$ cat config.mk
export PLATFORM = ihp-sg13g2
export DESIGN_NAME = hazard_ctrl
export DESIGN_NICKNAME = d
export VERILOG_FILES = /design/src/rtl/pipe_pkg.sv /design/src/rtl/md_busy_counter.sv /design/src/rtl/hazard_ctrl.sv
export SDC_FILE = /design/constraint.sdc
export NUM_CORES = 1
export LEC_CHECK = 0
export BUFFER_PORTS_ARGS = -buffer_cell sg13g2_buf_2
export CORE_AREA = 20 20 83 86
export DETAILED_ROUTE_END_ITERATION = 10
export DIE_AREA = 0 0 103 106
export HOLD_SLACK_MARGIN = 0.12
export PLACE_DENSITY_LB_ADDON = 0.12
export SLEW_MARGIN = 25
export SYNTH_ARGS = -nofsm -noshare
export SYNTH_HDL_FRONTEND = slang
export SYNTH_SLANG_ARGS = --single-unit
$ cat constraint.sdc
create_clock -name clk -period 1.91 [get_ports clk]
set_input_delay 0.573 -clock clk [delete_from_list [all_inputs] [get_ports clk]]
set_output_delay 0.573 -clock clk [all_outputs]
set_load 0.01 [all_outputs]
$ cat src/rtl/pipe_pkg.sv
// Shared pipeline constants: forward-select encodings, Tuse sentinel and
// default mult/div latencies.
package pipe_pkg;

    localparam logic [1:0] FWD_RF    = 2'd0;
    localparam logic [1:0] FWD_M     = 2'd1;
    localparam logic [1:0] FWD_E     = 2'd2;
    localparam logic [1:0] TUSE_NONE = 2'd3;

    localparam int MULT_CYCLES_DEF = 5;
    localparam int DIV_CYCLES_DEF  = 10;

endpackage

$ cat src/rtl/md_busy_counter.sv
// Mult/div occupancy countdown: loads on start (restart allowed while busy),
// decrements to zero, reports busy combinationally.
module md_busy_counter #(
    parameter int MULT_CYCLES = 5,
    parameter int DIV_CYCLES  = 10,
    parameter int CNT_W       = 4
) (
    input  logic clk,
    input  logic reset,
    input  logic start,
    input  logic is_div,
    output logic busy
);

    logic [CNT_W-1:0] md_cnt;

    always_ff @(posedge clk) begin
        if (reset) begin
            md_cnt <= '0;
        end else if (start) begin
            md_cnt <= is_div ? CNT_W'(DIV_CYCLES) : CNT_W'(MULT_CYCLES);
        end else if (md_cnt != '0) begin
            md_cnt <= md_cnt - 1'b1;
        end
    end

    assign busy = start | (md_cnt != '0);

endmodule

$ cat src/rtl/hazard_ctrl.sv
// Stall/flush/forward controller for the 5-stage pipeline; all outputs are
// combinational and forced low while reset is asserted.
module hazard_ctrl
    import pipe_pkg::*;
#(
    parameter int MULT_CYCLES = MULT_CYCLES_DEF,
    parameter int DIV_CYCLES  = DIV_CYCLES_DEF,
    parameter int CNT_W       = 4
) (
    input  logic       clk,
    input  logic       reset,
    input  logic [4:0] D_rs,
    input  logic [4:0] D_rt,
    input  logic [1:0] D_tuse_rs,
    input  logic [1:0] D_tuse_rt,
    input  logic       D_is_md,
    input  logic       D_branch_taken,
    input  logic [4:0] E_wa,
    input  logic [1:0] E_tnew,
    input  logic [4:0] M_wa,
    input  logic [1:0] M_tnew,
    input  logic       E_md_start,
    input  logic       E_md_div,
    output logic       F_Stall,
    output logic       D_Stall,
    output logic       D_Flush,
    output logic       E_Flush,
    output logic [1:0] D_fwd_rs,
    output logic [1:0] D_fwd_rt,
    output logic       md_busy
);

    logic cnt_busy;
    logic stall_rs;
    logic stall_rt;
    logic stall_md;
    logic stall;

    md_busy_counter #(
        .MULT_CYCLES(MULT_CYCLES),
        .DIV_CYCLES (DIV_CYCLES),
        .CNT_W      (CNT_W)
    ) u_md_cnt (
        .clk   (clk),
        .reset (reset),
        .start (E_md_start),
        .is_div(E_md_div),
        .busy  (cnt_busy)
    );

    function automatic logic reg_stall(input logic [4:0] r, input logic [1:0] tuse,
                                       input logic [4:0] e_wa, input logic [1:0] e_tnew,
                                       input logic [4:0] m_wa, input logic [1:0] m_tnew);
        return (r != 5'd0) &&
               (((r == e_wa) && (e_tnew > tuse)) || ((r == m_wa) && (m_tnew > tuse)));
    endfunction

    // E is checked first so the newest in-flight value wins.
    function automatic logic [1:0] fwd_sel(input logic [4:0] r,
                                           input logic [4:0] e_wa, input logic [1:0] e_tnew,
                                           input logic [4:0] m_wa, input logic [1:0] m_tnew);
        if (r == 5'd0)                         return FWD_RF;
        else if (r == e_wa && e_tnew == 2'd0)  return FWD_E;
        else if (r == m_wa && m_tnew == 2'd0)  return FWD_M;
        else                                   return FWD_RF;
    endfunction

    always_comb begin
        stall_rs = reg_stall(D_rs, D_tuse_rs, E_wa, E_tnew, M_wa, M_tnew);
        stall_rt = reg_stall(D_rt, D_tuse_rt, E_wa, E_tnew, M_wa, M_tnew);
        stall_md = D_is_md & cnt_busy;
        stall    = stall_rs | stall_rt | stall_md;
    end

    // A stall outranks a flush so the held D instruction survives.
    always_comb begin
        F_Stall  = 1'b0;
        D_Stall  = 1'b0;
        E_Flush  = 1'b0;
        D_Flush  = 1'b0;
        D_fwd_rs = FWD_RF;
        D_fwd_rt = FWD_RF;
        md_busy  = 1'b0;
        if (!reset) begin
            F_Stall  = stall;
            D_Stall  = stall;
            E_Flush  = stall;
            D_Flush  = D_branch_taken & ~stall;
            D_fwd_rs = fwd_sel(D_rs, E_wa, E_tnew, M_wa, M_tnew);
            D_fwd_rt = fwd_sel(D_rt, E_wa, E_tnew, M_wa, M_tnew);
            md_busy  = cnt_busy;
        end
    end

endmodule

==> results of run 1 <==
through the flow:
stage                     std cells  TNS [ns]
final                           162         0
after global placement          156   -0.1438
after global routing            162   -0.1411
after CTS                       162         0
after floorplan                 106         0
after detailed placement        156   -0.1844
worst min-delay path by stage:
stage	startpoint	endpoint	slack, ns
finish	u_md_cnt.md_cnt[0]	u_md_cnt.md_cnt[0]	0.33
CTS	u_md_cnt.md_cnt[0]	u_md_cnt.md_cnt[0]	0.34
global placement	u_md_cnt.md_cnt[0]	u_md_cnt.md_cnt[0]	0.30
floorplan	u_md_cnt.md_cnt[0]	u_md_cnt.md_cnt[0]	0.27
global route	u_md_cnt.md_cnt[0]	u_md_cnt.md_cnt[0]	0.36
detailed placement	u_md_cnt.md_cnt[0]	u_md_cnt.md_cnt[0]	0.31
cells in the mapped netlist, types with 2 or more instances:
cell type	number
nor2_1	13
xor2_1	13
xnor2_1	8
inv_1	7
nand2b_1	7
o21ai_1	7
nand2_1	6
nor2b_1	5
nor4_1	5
a21oi_1	4
dfrbpq_1	4
or2_1	4
and4_1	3
nand3_1	3
a221oi_1	2
buf_1	2
nor4_2	2
worst max-delay path, delay by kind of cell:
kind                      cells  cell delay, ns
AOI/OAI and AO/OA             1            0.13
buffers and inverters         3            0.25
xor gates and xnor gates      1            0.11
and+or+nand+nor               3            0.25
routing by layer:
layer / share of wire / vias up / GRT usage
Metal1: - / 465 / -
Metal2: 0.62 / 348 / 0.1375
Metal3: 0.37 / 9 / 0.06188
Metal4: 0.0094 / 0 / 0
Metal5: 0 / - / 0
report_power, final:
| part | internal, mW | switching, mW | total (mW) |
|---|---|---|---|
| combinational | 0.0691 | 0.0607 | 0.130 |
| sequential | 0.122 | 0.00479 | 0.127 |
| clock | 0.0306 | 0.0206 | 0.0513 |
| total | 0.222 | 0.0861 | 0.308 |
kinds of logic (layout without fill, tap and decap cells):
family / count (synthesis) / after routing / synth area share
AND/OR/NAND/NOR: 53 / 53 / 0.4190
XOR/XNOR: 21 / 21 / 0.2496
buffers and inverters: 10 / 66 / 0.05052
other: 1 / 4 / 0.005944
AO/OA/AOI/OAI: 14 / 14 / 0.1144
flip-flops: 4 / 4 / 0.1605
timing repair:
action | CTS | global route
hold endpoints to repair | 0 | 0
setup buffers | 4 | 0
setup endpoints to repair | 5 | 8
pin swaps | 8 | 11
gates resized for setup | 9 | 8
final cells by class:
cell class | instances | area share
Timing Repair Buffer | 56 | 0.3064
Tie cell | 4 | 0.01522
Inverter | 7 | 0.01998
Clock buffer | 3 | 0.01427
Sequential cell | 4 | 0.1028
Multi-Input combinational cell | 88 | 0.5414
==> impl_metrics.toml, run 1 <==
[status]
status = "completed"

[setup_path]
worst-path-max-fanout = 2
cp_data_arrival_time_ns = 1.32
path_cells = "buf_2 > buf_1 > xor2_1 > nor2_2 > and4_1 > or2_1 > a221oi_1 > buf_2"
cp-end-kind = "output port"
worstReg2RegStart = "u_md_cnt.md_cnt[0]"
crit_path_max_incr_delay_ns = 0.13
crit_path_start = "E_wa[4]"
worstSetupEndpoint = "D_Flush"
critPathSlowestCell = "a221oi_1"
rr_worst_depth = 5
r2r-end = "u_md_cnt.md_cnt[0]"
crit_required_ns = 1.34
crit_type = "input pin to output port"
worst-r2r-setup-slack_ns = 1.09
start_kind = "input pin"
crit_top_cell = "buf_2"

[routing]
postRouteAntennaNets = 0
drt_iter0_drc = 38
wl_metal2_um = 2322
drt_wl_total_um = 3742
drc_errors = 0
wl_metal4_um = 35
wl_per_cell_um = 23.10
viasPerCell = 5.074
firstDrtPassIters = 4
route.vias.total = 822
dr_wl_metal3_um = 1384

[floorplanning]
tap-cell-count = 0
ioPinCount = 43
start_util = 0.3236
die_area_um2 = 10920
coreArea_um2 = 3774
fp.dieH_um = 106
rows = 16
die_width_um = 103

[logic_synthesis]
synthTopCellsByArea = "dfrbpq_1 16%, xor2_1 15%, xnor2_1 9.5%"
yosysTopAreaCellShare = 0.1605
synthDistinctLibCells = 25
ys_seq_area_frac = 0.1605
yosysTopAreaCell = "dfrbpq_1"
syn_avg_cell_area_um2 = 11.86
syn_inst = 103
synth_ff_type = "dfrbpq_1"
ys_warn_count = 1
ys_ff_latch = 4
synth.cell_area_um2 = 1221

[global_route]
grt_antenna_before_repair = 0
overflow = 0
grt_pass1_vias = 853
track_usage = 0.04691
grt_max_degree = 9
grt_first_pass_wirelength_um = 5500

[timing]
fin_ws_ns = 0.01460
drv_fanout = 0
period_share = 0.9924
clock_skew_ns = 0.002422
holdWs_ns = 0.3274
fmax_ghz = 0.5276
drv_slew = 0
period_minus_slack_ns = 1.895
tightest_slew_ns = 0.1816
setup_viol = 0
hold_viol_final = 0
rsz0062_at_grt = "true"
slew_headroom = 0.9276

[layout]
largest_register_ffs = 4
area_growth_pct = 56.17
final_common_cell = "buf_2"
reg_top3 = "u_md_cnt.md_cnt: 4 flops"
antenna-diode-count = 0
final_util = 0.5053
fillers = 249
final_cell_area_um2 = 1907
final_cell_mix = "41 x buf_2, 14 x buf_1, 13 x xor2_1"
multi_input_area_um2 = 1032
seqCellArea_um2 = 196.0
drive_gt1_frac = 0.3704
nNetsFinal = 198
regMostFlops = "u_md_cnt.md_cnt"

[power]
vdd_drop_max_v = 0.0004628
leakagePower_nw = 125.3
power.density_nw_per_um2 = 161.4
total_power_mw = 0.3077

[placement]
gp_congestion = 0.5350
dpl_cell_area_um2 = 1680
dpl.hpwl_um = 3182
portBuffers = 42
dp_slack_ns = -0.04589

[clock_tree]
htree_levels = 1
clk_latency_ns = 0.14
cts.sinks = 4
numCtsBuffers = 3
hold_buffers = 0
cts_tree = "done"
clk_path_buf_depth = 2
cts_root_buffer = "buf_2"
clkSlewWorstSetupHoldPaths_ns = 0.03

[worst_hold_path]
holdPathStages = 1
hold_class = "register to register"

[job]
maxCapViolations = 0
(Power assumes the default switching activity.)
==> inputs of run 2 (changes only) <==
--- a/config.mk
+++ b/config.mk
@@ -10,8 +10,10 @@
 export DETAILED_ROUTE_END_ITERATION = 10
 export DIE_AREA = 0 0 103 106
 export HOLD_SLACK_MARGIN = 0.12
+export MAX_ROUTING_LAYER = Metal4
 export PLACE_DENSITY_LB_ADDON = 0.12
 export SLEW_MARGIN = 25
 export SYNTH_ARGS = -nofsm -noshare
 export SYNTH_HDL_FRONTEND = slang
+export SYNTH_HIERARCHICAL = 1
 export SYNTH_SLANG_ARGS = --single-unit
==> run 2 against run 1 <==
Net effect:
- the run now ends with setup timing unresolved
- global-route usage up 2.0 points
- first-iteration DRC count down 32%
- setup slack worse by 0.11 ns
- total power up 4.0%
- area after synthesis down 4.9%
- sequential share of layout area down 0.20 points
- worst hold slack better by 0.070 ns
- clock skew up 0.0025 ns
- critical path depth down 1
- die area unchanged
- via count down 4.9%
- largest cell class unchanged
- largest power group unchanged
- highest routed layer unchanged
==> impl_metrics.toml, run 2 <==
[status]
status = "finished, violations left"
violations = "setup timing"

[timing]
hold_viol_final = 0
clock_skew_ns = 0.004955
slew_headroom = 0.9208
holdWs_ns = 0.3974
tightest_slew_ns = 0.1986
rsz0062_at_grt = "true"
fin_ws_ns = -0.09986
setup_viol = 5
drv_slew = 0
period_share = 1.052
drv_fanout = 0
period_minus_slack_ns = 2.010
fmax_ghz = 0.4975

[routing]
postRouteAntennaNets = 0
wl_metal4_um = 24
wl_per_cell_um = 23.30
dr_wl_metal3_um = 1368
wl_metal2_um = 2242
firstDrtPassIters = 2
route.vias.total = 782
viasPerCell = 5.013
drt_wl_total_um = 3635
drc_errors = 0
drt_iter0_drc = 26

[clock_tree]
clk_path_buf_depth = 2
hold_buffers = 0
htree_levels = 1
clkSlewWorstSetupHoldPaths_ns = 0.03
clk_latency_ns = 0.14
cts.sinks = 4
numCtsBuffers = 3
cts_root_buffer = "buf_2"
cts_tree = "done"

[logic_synthesis]
synthTopCellsByArea = "xor2_1 23%, dfrbpq_1 17%, nor2_1 5.0%"
ys_warn_count = 4
synth_most_common_cell = "xor2_1"
yosysTopAreaCellShare = 0.2250
synthDistinctLibCells = 27
syn_avg_cell_area_um2 = 12.22
ys_ff_latch = 4
synth.cell_area_um2 = 1161
ys_seq_area_frac = 0.1688
synthTopCellsByCount = "18 x xor2_1, 8 x nor2_1, 7 x inv_1"
synth_ff_type = "dfrbpq_1"
yosysTopAreaCell = "xor2_1"
syn_inst = 95

[power]
leakagePower_nw = 125.1
vdd_drop_max_v = 0.0007249
total_power_mw = 0.3200
power.density_nw_per_um2 = 164.5

[global_route]
track_usage = 0.06646
grt_pass1_vias = 847
overflow = 0
grt_first_pass_wirelength_um = 5500
grt_max_degree = 7
grt_antenna_before_repair = 0

[setup_path]
crit_type = "input pin to output port"
worstReg2RegStart = "u_md_cnt/md_cnt[0]"
crit_path_start = "D_rt[1]"
cp_data_arrival_time_ns = 1.44
start_kind = "input pin"
r2r-end = "u_md_cnt/md_cnt[0]"
worst-r2r-setup-slack_ns = 1.10
crit_required_ns = 1.34
worst-path-max-fanout = 2
worstSetupEndpoint = "D_Flush"
cp-end-kind = "output port"
rr_worst_depth = 4

[layout]
reg_top3 = "u_md_cnt/md_cnt: 4 flops"
final_util = 0.5154
fillers = 241
seqCellArea_um2 = 196.0
antenna-diode-count = 0
drive_gt1_frac = 0.4038
final_common_cell = "buf_2"
regMostFlops = "u_md_cnt/md_cnt"
nNetsFinal = 192
largest_register_ffs = 4
final_cell_mix = "41 x buf_2, 18 x xor2_1, 12 x buf_1"
area_growth_pct = 67.50
multi_input_area_um2 = 979.8
final_cells = 156

[placement]
dp_slack_ns = -0.1479
portBuffers = 42
dp_cells = 152
dpl.hpwl_um = 3016
gp_congestion = 0.6585

[floorplanning]
rows = 16
start_util = 0.3077
die_width_um = 103
tap-cell-count = 0
fp.dieH_um = 106
ioPinCount = 43
coreArea_um2 = 3774
die_area_um2 = 10920

[job]
maxCapViolations = 0

[worst_hold_path]
hold_class = "register to register"
[run 2: changes by cell type after synthesis, moves of 2 or more]
cell,delta
o21ai_1,-2
and2_1,+4
xnor2_1,-6
nor3_1,+4
nor2_1,-5
nand3_1,-2
or2_1,-3
or3_1,+2
xor2_1,+5
nand2b_1,-3
[run 2: power by group]
| group | switching, mW | internal, mW |
|---|---|---|
| registers | 0.00373 | 0.122 |
| logic | 0.0614 | 0.0786 |
| clock network | 0.0231 | 0.0307 |
| total | 0.0882 | 0.232 |
[run 2: how the worst min path moves through the flow]
| stage | startpoint | to | slack (ns) | cells after the start |
|---|---|---|---|---|
| final | u_md_cnt/md_cnt[3] | u_md_cnt/md_cnt[3] | 0.40 | 3 |
| after detailed placement | u_md_cnt/md_cnt[3] | u_md_cnt/md_cnt[3] | 0.39 | 3 |
| after global routing | u_md_cnt/md_cnt[3] | u_md_cnt/md_cnt[3] | 0.42 | 3 |
| after CTS | u_md_cnt/md_cnt[3] | u_md_cnt/md_cnt[3] | 0.40 | 3 |
| after floorplan | u_md_cnt/md_cnt[0] | u_md_cnt/md_cnt[0] | 0.36 | 2 |
| after global placement | u_md_cnt/md_cnt[3] | u_md_cnt/md_cnt[3] | 0.39 | 3 |
[run 2: through the flow]
stage / area, um2 / TNS, ns
2_1_floorplan: 1188 / 0
3_3_place_gp: 1658 / -0.4783
3_5_place_dp: 1658 / -0.5700
4_1_cts: 1809 / -0.2920
5_1_grt: 1945 / -0.6840
6_report: 1945 / -0.3217
[run 2: logic make-up after synthesis]
family | count (synthesis) | synth area share
other cells | 1 | 0.006250
xor+xnor | 20 | 0.2500
simple gates | 49 | 0.4219
flops | 4 | 0.1688
compound gates | 12 | 0.1078
buf+inv | 9 | 0.04531
[run 2: timing repair]
action,4_1_cts,5_1_grt
gates resized for setup,9,12
endpoints found under the hold margin,0,0
setup buffers,0,1
endpoints found under the setup margin,7,8
pin swaps,8,4
[run 2: area by class of cell]
type,count,share of cell area
tie,4,0.01493
clock buffer,3,0.01399
sequential,4,0.1007
timing repair buffer,57,0.3470
multi-input combinational,81,0.5037
inverter,7,0.01959
[run 2: worst max-delay path, stage by stage]
cell and delay (ns):
buf_16 0.06, nor4_2 0.15, a221oi_1 0.12, and4_1 0.12, a221oi_1 0.14, and4_1 0.18
buf_2 0.09
[run 2: layer usage]
metal   up-vias  part of all wire  global-route usage
Metal3        4              0.38             0.06254
Metal5        -                 0                   -
Metal4        0            0.0066                   0
Metal1      447                 -                   -
Metal2      331              0.62              0.1384
==> inputs of run 3 (changes only) <==
--- a/config.mk
+++ b/config.mk
@@ -9,9 +9,10 @@
 export CORE_AREA = 20 20 83 86
 export DETAILED_ROUTE_END_ITERATION = 10
 export DIE_AREA = 0 0 103 106
+export GPL_TIMING_DRIVEN = 0
 export HOLD_SLACK_MARGIN = 0.12
 export MAX_ROUTING_LAYER = Metal4
-export PLACE_DENSITY_LB_ADDON = 0.12
+export PLACE_DENSITY_LB_ADDON = 0.15
 export SLEW_MARGIN = 25
 export SYNTH_ARGS = -nofsm -noshare
 export SYNTH_HDL_FRONTEND = slang
==> run 3 against run 2 <==
Net effect:
- the run still ends with setup timing unresolved
- setup slack lost 0.0028 ns
- sequential share of layout area grew 0.91 points
- total power shrank 4.1%
- core utilization shrank 4.3 points
- first-iteration DRC count grew 12%
- die area is the same
- flip-flop and latch count is the same
- highest routed layer unchanged
==> impl_metrics.toml, run 3 (synthesized netlist as in run 2, its figures left out) <==
[status]
status = "finished, violations left"
violations = "setup timing"

[layout]
final_common_cell = "buf_2"
final_util = 0.4726
area_growth_pct = 53.59
fillers = 258
antenna-diode-count = 0
final_cell_mix = "41 x buf_2, 18 x xor2_1, 7 x inv_1"
largest_register_ffs = 4
reg_top3 = "u_md_cnt/md_cnt: 4 flops"
nNetsFinal = 181
regMostFlops = "u_md_cnt/md_cnt"
drive_gt1_frac = 0.3862

[global_route]
track_usage = 0.06389
grt_pass1_vias = 875
grt_max_degree = 9
grt_antenna_before_repair = 0
overflow = 0
grt_first_pass_wirelength_um = 5342

[clock_tree]
clk_path_buf_depth = 2
htree_levels = 1
clk_latency_ns = 0.14
numCtsBuffers = 3
cts_tree = "done"
cts_root_buffer = "buf_2"
cts.sinks = 4
clkSlewWorstSetupHoldPaths_ns = 0.03

[timing]
tightest_slew_ns = 0.1865
holdWs_ns = 0.3947
period_share = 1.054
drv_slew = 0
clock_skew_ns = 0.0001275
rsz0062_at_grt = "true"
fmax_ghz = 0.4969
setup_viol = 4
fin_ws_ns = -0.1027
drv_fanout = 0
period_minus_slack_ns = 2.013
hold_viol_final = 0
slew_headroom = 0.9256

[worst_hold_path]
hold_class = "register to register"
worstHoldStart = "u_md_cnt/md_cnt[3]"
holdPathStages = 3
hold-path-endpoint = "u_md_cnt/md_cnt[3]"

[setup_path]
rr_worst_depth = 3
crit_path_start = "D_rt[1]"
r2r-end = "u_md_cnt/md_cnt[0]"
worst-path-max-fanout = 3
worstReg2RegStart = "u_md_cnt/md_cnt[0]"
crit_required_ns = 1.34
cp-end-kind = "output port"
worst-r2r-setup-slack_ns = 1.15
crit_type = "input pin to output port"
start_kind = "input pin"
cp_data_arrival_time_ns = 1.44

[floorplanning]
die_width_um = 103
rows = 16
ioPinCount = 43
coreArea_um2 = 3774
die_area_um2 = 10920
tap-cell-count = 0
fp.dieH_um = 106
start_util = 0.3077

[routing]
drt_iter0_drc = 29
wl_per_cell_um = 23.66
drc_errors = 0
viasPerCell = 5.159
firstDrtPassIters = 3
postRouteAntennaNets = 0
route.vias.total = 748
drt_wl_total_um = 3430

[power]
vdd_drop_max_v = 0.0009834
leakagePower_nw = 131.4
power.density_nw_per_um2 = 172.0

[job]
maxCapViolations = 0

[placement]
gp_congestion = 0.7304
dpl.hpwl_um = 2929
portBuffers = 42
## run 3: per-layer routing
metal	wire length [um]	vias up	share of wire	global-route usage
Metal4	6	0	0.0017	0
Metal5	0	-	0	-
Metal1	-	425	-	-
Metal2	1891	319	0.55	0.1103
Metal3	1531	4	0.45	0.07637
## run 3: where the power goes
group	switching, mW	internal [mW]
clock	0.0223	0.0306
combinational	0.0569	0.0711
sequential	0.00347	0.122
total	0.0826	0.224
## run 3: cell type report
| class | instances | area, um2 | area share |
|---|---|---|---|
| multi-input combinational | 81 | 943.5 | 0.5290 |
| clock buffer | 3 | 27.22 | 0.01526 |
| buffer | 2 | 14.52 | 0.008138 |
| sequential | 4 | 196.0 | 0.1099 |
| tie | 4 | 29.03 | 0.01628 |
| inverter | 7 | 38.10 | 0.02136 |
| timing repair buffer | 44 | 535.2 | 0.3001 |
## run 3: stage by stage
stage | power [mW] | cells | instance area, um2 | TNS [ns] | worst slack [ns]
floorplan | 0.1852 | 98 | 1188 | 0 | 0.03278
global placement | 0.2352 | 140 | 1569 | -0.5754 | -0.1600
detailed placement | 0.2378 | 141 | 1577 | -0.6396 | -0.1768
CTS | 0.3038 | 144 | 1713 | -0.4296 | -0.1276
global route | 0.3296 | 145 | 1784 | -0.7287 | -0.2008
finish | 0.3068 | 145 | 1784 | -0.3470 | -0.1027
## run 3: critical path, stage by stage
cell and delay, ns:
buf_16 0.06, nor4_2 0.17, a221oi_1 0.13, and4_1 0.12
a221oi_1 0.13, and4_1 0.18, buf_2 0.09
## run 3: how the worst max path moves through the flow
stage	endpoint	slack (ns)	depth (start not counted)
final	D_Flush	-0.10	7
after global routing	D_Flush	-0.20	7
after CTS	E_Flush	-0.13	8
after detailed placement	E_Flush	-0.18	8
after global placement	D_Flush	-0.16	7
after floorplan	E_Flush	0.03	6
## run 3: repair_timing
action | CTS | global route
endpoints found under the setup margin | 5 | 7
hold buffers | 0 | 0
pin swaps | 7 | 4
resized for setup | 7 | 7
setup buffers | 0 | 1
